**config.mk**
```make
export PLATFORM = asap7
export DESIGN_NAME = rr_stream_arbiter
export DESIGN_NICKNAME = d
export VERILOG_FILES = /design/src/rtl/rr_stream_arbiter.sv
export SDC_FILE = /design/constraint.sdc
export NUM_CORES = 1
export LEC_CHECK = 0
export ABC_AREA = 1
export BUFFER_PORTS_ARGS = -buffer_cell BUFx2_ASAP7_75t_R
export CAP_MARGIN = 15
export CORE_MARGIN = 1.5
export CORE_UTILIZATION = 43
export CORNER = TC
export DETAILED_ROUTE_END_ITERATION = 7
export HOLD_SLACK_MARGIN = 6.0
export PLACE_DENSITY = 0.85
export SETUP_SLACK_MARGIN = 15.0
export SLEW_MARGIN = 10
export SYNTH_ARGS = -nofsm -noshare
export SYNTH_HDL_FRONTEND = slang
export SYNTH_SLANG_ARGS = --single-unit
```
**constraint.sdc**
```tcl
# times in ps, capacitances in fF
create_clock -name clk -period 290 [get_ports clk]
set_input_delay 58 -clock clk [delete_from_list [all_inputs] [get_ports clk]]
set_output_delay 58 -clock clk [all_outputs]
set_load 10 [all_outputs]
```
**src/rtl/rr_stream_arbiter.sv**
```systemverilog
// rr_stream_arbiter: round-robin arbiter sharing one valid/ready sink port
// among NUM_REQ stream masters. Each grant lasts up to MAX_BURST accepted
// beats or until the owner drops valid. One IDLE cycle separates tenures.
module rr_stream_arbiter #(
    parameter int NUM_REQ   = 4,
    parameter int MAX_BURST = 8,
    parameter int DATA_W    = 32
) (
    input  logic                          clk,
    input  logic                          rst,
    input  logic [NUM_REQ-1:0]            req_valid,
    input  logic [NUM_REQ*DATA_W-1:0]     req_data,
    output logic [NUM_REQ-1:0]            req_ready,
    output logic [DATA_W-1:0]             m_data,
    output logic                          m_valid,
    input  logic                          m_ready,
    output logic [$clog2(NUM_REQ)-1:0]    grant_idx,
    output logic                          grant_busy
);

    localparam int IDX_W = $clog2(NUM_REQ);
    localparam int CNT_W = $clog2(MAX_BURST + 1);

    typedef enum logic {IDLE = 1'b0, BUSY = 1'b1} state_t;

    state_t             state;
    logic [IDX_W-1:0]   last_idx;
    logic [CNT_W-1:0]   beat_cnt;

    logic [DATA_W-1:0]  req_words [NUM_REQ];
    logic               owner_valid;
    logic               accept;
    logic               last_beat;
    logic               release_now;
    logic               pick_found;
    logic [IDX_W-1:0]   pick_idx;

    // Split the flattened data bus into one word per requester.
    always_comb begin
        for (int i = 0; i < NUM_REQ; i++) begin
            req_words[i] = req_data[i*DATA_W +: DATA_W];
        end
    end

    // Circular priority search starting just after the previous owner.
    // Scanning from the farthest position down lets the nearest valid
    // requester overwrite the result, so the closest one wins.
    always_comb begin
        logic [IDX_W-1:0] cand;
        pick_found = 1'b0;
        pick_idx   = '0;
        cand       = '0;
        for (int k = NUM_REQ; k >= 1; k--) begin
            cand = IDX_W'((int'(last_idx) + k) % NUM_REQ);
            if (req_valid[cand]) begin
                pick_found = 1'b1;
                pick_idx   = cand;
            end
        end
    end

    // Sink-side mux and ready steering; outputs are quiet in IDLE and while
    // reset is held, so a beat presented during reset is never accepted.
    always_comb begin
        m_valid   = 1'b0;
        m_data    = '0;
        req_ready = '0;
        if (state == BUSY && !rst) begin
            m_valid              = owner_valid;
            m_data               = req_words[grant_idx];
            req_ready[grant_idx] = m_ready;
        end
    end

    // Tenure end: burst limit reached on an accepted beat, or owner went idle.
    always_comb begin
        owner_valid = req_valid[grant_idx];
        accept      = m_valid & m_ready;
        last_beat   = (beat_cnt == CNT_W'(MAX_BURST - 1));
        release_now = (state == BUSY) & ((accept & last_beat) | ~owner_valid);
    end

    // Grant FSM: IDLE picks the next owner, BUSY counts beats until release.
    always_ff @(posedge clk) begin
        if (rst) begin
            state      <= IDLE;
            grant_busy <= 1'b0;
            grant_idx  <= '0;
            last_idx   <= IDX_W'(NUM_REQ - 1);
            beat_cnt   <= '0;
        end else begin
            case (state)
                IDLE: begin
                    if (pick_found) begin
                        grant_idx  <= pick_idx;
                        beat_cnt   <= '0;
                        state      <= BUSY;
                        grant_busy <= 1'b1;
                    end
                end
                BUSY: begin
                    if (release_now) begin
                        last_idx   <= grant_idx;
                        state      <= IDLE;
                        grant_busy <= 1'b0;
                    end else if (accept) begin
                        beat_cnt <= beat_cnt + CNT_W'(1);
                    end
                end
                default: begin
                    state      <= IDLE;
                    grant_busy <= 1'b0;
                end
            endcase
        end
    end

endmodule

```
==> flow_summary.ini, run 1 <==
[die]
core_area_um2 = 63.85
die_area_um2 = 125.1
row_count = 29
ios = 175
die_w_um = 11.18
die_h_um = 11.18
start_util = 0.4510

[pwr]
pwr-share-clk = 0.035
p_leak_uw = 0.05005
power_frac_seq = 0.097
cellPowerDensity_nw_per_um2 = 14560
p_sw_uw = 355.5
ir_drop_mv = 4.147
switching_share = 0.5099
internal_power_uw = 341.8
combPwrFrac = 0.867

[placed_design]
placed_area_um2 = 43.20
io_buffer_count = 174
dp_slack_ps = 0.5364
dp_hpwl_um = 953.2
gp_congestion = 0.5605

[clock_tree]
cts_buffers = 3
cts_sinks = 10
htree_levels = 1
path_clk_slew_ps = 20
clk_latency_ps = 40
cts_tree = done
clock_path_buffers = 2
clock-root-buffer = BUFx2
cts_hold_buf = 0

[synthesis]
synth_top_area_frac = 0.2916
synth_comb_area_leader = compound AO/OA/AOI/OAI gates
synth_nets = 393
synthXorXnorAreaFrac = 0.005570
syn_inst = 258
ys.warnings.count = 1
yosysTopAreaCell = AO22x1
syn_area_um2 = 28.80
synthSimpleGateAreaFrac = 0.2354
synth_compound_area_frac = 0.5559
syn_avg_cell_area_um2 = 0.1116
seq_area_frac_synth = 0.1013
synth_seq_cells = 10
ys_types = 28
synth_area_leaders = AO22x1, OA21x2, DFFHQNx1
synthAdderAreaFrac = 0

[worst_setup_path]
end_kind = output port
cp_cell_sequence = BUFx6f > NOR2x2 > BUFx6f > AO22x1 > OA21x2 > BUFx6f
slowest_stage = DFFHQNx2
crit_family = flip-flops
crit_buf_inv = 3
critical_path_class = reg2out
cp_data_arrival_time_ps = 260
cp_data_required_time_ps = 232
start_kind = flip-flop
path_common_cell = BUFx6f
cpPeakStageDelay_ps = 78
path_max_fanout = 12

[flow_run]
max_cap_violations = 0

[cells_and_area]
antenna_cells = 0
nets = 578
fin_area_um2 = 47.90
syn_to_final_growth_pct = 66.33
drive_gt1_frac = 0.6168
n_fill_cell = 293

[timing]
worstMarginPinSlew_ps = 67.61
hold_viol = 0
rsz0062_at_grt = true
fin_worst_skew_ps = 2.480
fmax_mhz = 3144
setup_viol = 35
period_minus_slack_ps = 318.1
fin_ws_ps = -28.10
slew_violations = 0
period_share = 1.097
maxSlewHeadroom = 0.7887

[grt]
grt_pass1_wl_um = 1782
grtUsageTotal = 0.1130
gr-total-overflow = 0
first_global_vias = 3258
grt_max_degree = 34

[routing]
drt-initial-drc-count = 78
vias = 3542
drc = 0
vias_per_cell = 7.098
ant_nets = 0
dr.pass1.iters = 2
wl_per_cell_um = 2.517
routed_wl_um = 1256

[worst_hold_path]
hold_path_class = in2reg

[status]
violations = negative setup slack
status = complete, but fails checks
## layout make-up
| class | count | area, µm² | share of cell area |
|---|---|---|---|
| multi-input combinational | 207 | 23.43 | 0.4892 |
| timing repair buffer | 202 | 18.62 | 0.3887 |
| sequential | 10 | 2.931 | 0.06119 |
| tap | 58 | 1.691 | 0.03531 |
| inverter | 19 | 1.006 | 0.02100 |
| clock buffer | 3 | 0.2187 | 0.004566 |
## logic make-up (layout without fill, tap and decap cells)
logic type	after synthesis	in the layout
AOI/OAI and AO/OA	135	135
and+or+nand+nor	71	71
xor gates and xnor gates	1	1
buffers and inverters	41	224
DFF	10	10
## layout by cell type (no fill, tap or decap), types with 11 or more instances in the layout
cell type / instances
NOR2x1: 22
BUFx2: 140
BUFx3: 13
BUFx6f: 49
OA21x2: 35
AOI21x1: 12
INVx1: 15
NAND2x1: 27
OAI21x1: 14
AO22x2: 11
AO22x1: 53
## path summary, 6_finish.rpt
check                                   from           to  slack (ps)  cells past startpoint
worst min-delay path                     rst  beat_cnt[2]          58                      3
worst max register to register  grant_idx[0]  last_idx[1]           5                     10
worst max-delay path            grant_idx[0]    m_data[3]         -28                      6
worst min register to register    grant_busy   grant_busy          61                      1
## stage by stage
stage / hold WS [ps] / setup TNS, ps / instances / total power, µW / utilization
6_report: 57.78 / -800.5 / 499 / 697.4 / 0.7502
2_1_floorplan: 58.34 / 0 / 258 / 485.7 / -
4_1_cts: 57.25 / -761.0 / 495 / 666.6 / 0.7376
5_1_grt: 58.32 / -1020 / 499 / 717.6 / 0.7502
3_5_place_dp: 61.37 / 0 / 486 / 578.6 / 0.6766
3_3_place_gp: 60.27 / 0 / 486 / 572.0 / 0.6766
## what timing repair did
action | in CTS | in global routing
setup endpoints to repair | 39 | 46
pin swaps | 10 | 7
gates resized for setup | 125 | 24
setup buffers | 7 | 0
cloned | 0 | 4
## Yosys cell counts
cell type   n
INVx3       1
OR2x2       1
AND2x2      5
INVx4       1
DFFHQNx1   10
NOR2x1     24
BUFx12f     1
INVx1      15
BUFx6f      2
NOR2x2      1
OA211x2     1
XNOR2x2     1
OA21x2     35
AO21x1      7
NAND2x1    27
AO21x2      1
OAI21x1    14
AO22x1     64
BUFx2      17
BUFx4f      1
INVx2       2
AND3x1      4
OR3x2       2
NAND2x2     2
NAND3x1     5
AOI211x1    1
AOI21x1    12
BUFx3       1
## flip-flops by register name, summed over array words and instances, names as in the netlist
name / count
beat_cnt: 4
grant_busy: 1
grant_idx: 2
last_idx: 2
state: 1
## routing by layer
metal	up-vias	GRT usage	wire, µm
M6	0	0	0
M7	-	0	0
M2	1765	0.2268	382
M5	2	0.05100	93
M4	88	0.04939	220
M3	376	0.2228	559
M1	1311	-	-
## worst min-delay path, stage by stage
cell and delay, ps:
BUFx2 16, BUFx3 26, AOI21x1 11
## power by group through the flow
stage | combinational [µW] | sequential [µW] | clock (µW)
4_1_cts | 574 | 67.7 | 24.9
2_1_floorplan | 421 | 64.6 | 0
3_5_place_dp | 510 | 68.6 | 0
6_report | 605 | 68.0 | 24.5
3_3_place_gp | 504 | 68.2 | 0
5_1_grt | 622 | 68.8 | 26.3
Note: power is estimated with default switching activity, not from simulation.
==> run 2, diff against run 1 <==
==> constraint.sdc (replaced) <==
# times in ps, capacitances in fF
create_clock -name clk -period 290 [get_ports clk]
set_input_delay 43.5 -clock clk [delete_from_list [all_inputs] [get_ports clk]]
set_output_delay 43.5 -clock clk [all_outputs]
set_load 10 [all_outputs]
==> run 2 against run 1 <==
  * The flow still finishes with violations (negative setup slack)
  * Fmax is 1.8% higher
  * Non-clock buffer count is 5 lower
  * First-iteration DRC count is 22% lower
  * Setup slack better by 5.7 ps
  * Register-to-register slack better by 12 ps
  * Utilization is 0.23 points lower
  * Clock power is 35% higher
  * Flip-flop and latch count stayed put
  * Total power is 0.95% lower
  * Sequential share of layout area hardly changed
  * Largest cell class unchanged
==> flow_summary.ini, run 2 (synthesis gave the netlist of run 1 again) <==
[cells_and_area]
final_common_cell = BUFx2
largest_register_ffs = 4
antenna_cells = 0
multi_input_comb_area_um2 = 23.87
n_fill_cell = 322
reg_top3 = beat_cnt (4), grant_idx (2), last_idx (2)
nets = 577
regArea_um2 = 2.945
syn_to_final_growth_pct = 65.82
fin_area_um2 = 47.75
layout_common_cells = BUFx2, AO22x1, BUFx6f
drive_gt1_frac = 0.6077
top_register = beat_cnt

[die]
core_area_um2 = 63.85
die_area_um2 = 125.1
start_util = 0.4510
die_w_um = 11.18
row_count = 29
die_h_um = 11.18
ios = 175

[placed_design]
placed_area_um2 = 42.52
gp_congestion = 0.5728
dp_hpwl_um = 957
dp_slack_ps = 3.060
io_buffer_count = 174

[clock_tree]
clock_path_buffers = 2
clock-root-buffer = BUFx2
cts_sinks = 10
htree_levels = 1
path_clk_slew_ps = 23
cts_tree = done
cts_buffers = 3
clk_latency_ps = 42
cts_hold_buf = 0

[grt]
first_global_vias = 3331
gr-total-overflow = 0
grtUsageTotal = 0.1201
grt_max_degree = 34
grt_pass1_wl_um = 1875

[routing]
dr.pass1.iters = 6
drc = 0
routed_wl_um = 1282
wl_per_cell_um = 2.569
vias_per_cell = 7.182
ant_nets = 0
drt-initial-drc-count = 61
vias = 3584

[status]
status = complete, but fails checks
violations = negative setup slack

[timing]
rsz0062_at_grt = true
setup_viol = 33
worstMarginPinSlew_ps = 63.05
fin_worst_skew_ps = 2.467
period_minus_slack_ps = 312.4
hold_viol = 0
period_share = 1.077
slew_violations = 0
fin_ws_ps = -22.42
fmax_mhz = 3201
maxSlewHeadroom = 0.8030

[worst_setup_path]
end_kind = output port
cp_data_required_time_ps = 247
cp_data_arrival_time_ps = 269
path_max_fanout = 8
crit_family = flip-flops
slowest_stage = DFFHQNx2
cpPeakStageDelay_ps = 84
cp_cell_sequence = INVx4 > NOR2x2 > AO22x1 > OA21x2 > BUFx6f
critical_path_class = reg2out
crit_buf_inv = 2
start_kind = flip-flop

[pwr]
internal_power_uw = 329.2
ir_drop_mv = 3.982
switching_share = 0.5233
cellPowerDensity_nw_per_um2 = 14460
combPwrFrac = 0.852
power_frac_seq = 0.101
pwr-share-clk = 0.048
p_leak_uw = 0.04921
p_total_uw = 690.7
p_sw_uw = 361.4

[worst_hold_path]
hold_path_class = in2reg

[flow_run]
max_cap_violations = 0
## run 2: worst paths after layout
kind,startpoint,endpoint,slack (ps),depth (start not counted)
worst max-delay path,grant_idx[1],m_data[23],-22,5
worst min-delay path,rst,beat_cnt[2],41,3
worst max register to register,grant_idx[1],last_idx[1],17,8
worst min register to register,grant_busy,grant_busy,60,1
## run 2: per-stage QoR
step                      cells  utilization  TNS (ps)  hold WS (ps)
after floorplan             258            -         0         58.34
after global placement      480       0.6659         0         60.05
after detailed placement    480       0.6659         0         60.95
after CTS                   499       0.7467    -529.5         40.22
after global routing        499       0.7479    -854.1         41.34
final                       499       0.7479    -601.0         40.65
## run 2: routing by layer
layer	track usage	wire (µm)	vias up
M7	0	0	-
M6	0	0	0
M5	0.06133	102	0
M4	0.05875	223	85
M3	0.2290	555	380
M2	0.2390	399	1805
M1	-	-	1314
## run 2: timing repair
item	in CTS	in global routing
gates cloned	8	0
setup endpoints to repair	41	44
resized for setup	138	4
pin swaps	59	5
setup buffers	7	0
## run 2: layout make-up
cell class              instances  area share
flip-flops and latches         10     0.06168
inverters                      19     0.01985
clock buffers                   4    0.007023
well taps                      58     0.03542
repair buffers                197      0.3762
multi-input cells             211      0.4998
## run 2: tightest hold or removal path: cells and delay by family
kind | cells | cell delay [ps]
buffers and inverters | 2 | 42
AO/OA/AOI/OAI | 1 | 11
## run 2: power by group through the flow
| stage | Sequential (µW) | Combinational (µW) | Clock, µW |
|---|---|---|---|
| floorplan | 64.3 | 418 | 0 |
| global route | 70.1 | 608 | 34.8 |
| detailed placement | 69.7 | 491 | 0 |
| CTS | 69.5 | 582 | 33.5 |
| finish | 69.5 | 588 | 33.0 |
| global placement | 69.2 | 487 | 0 |
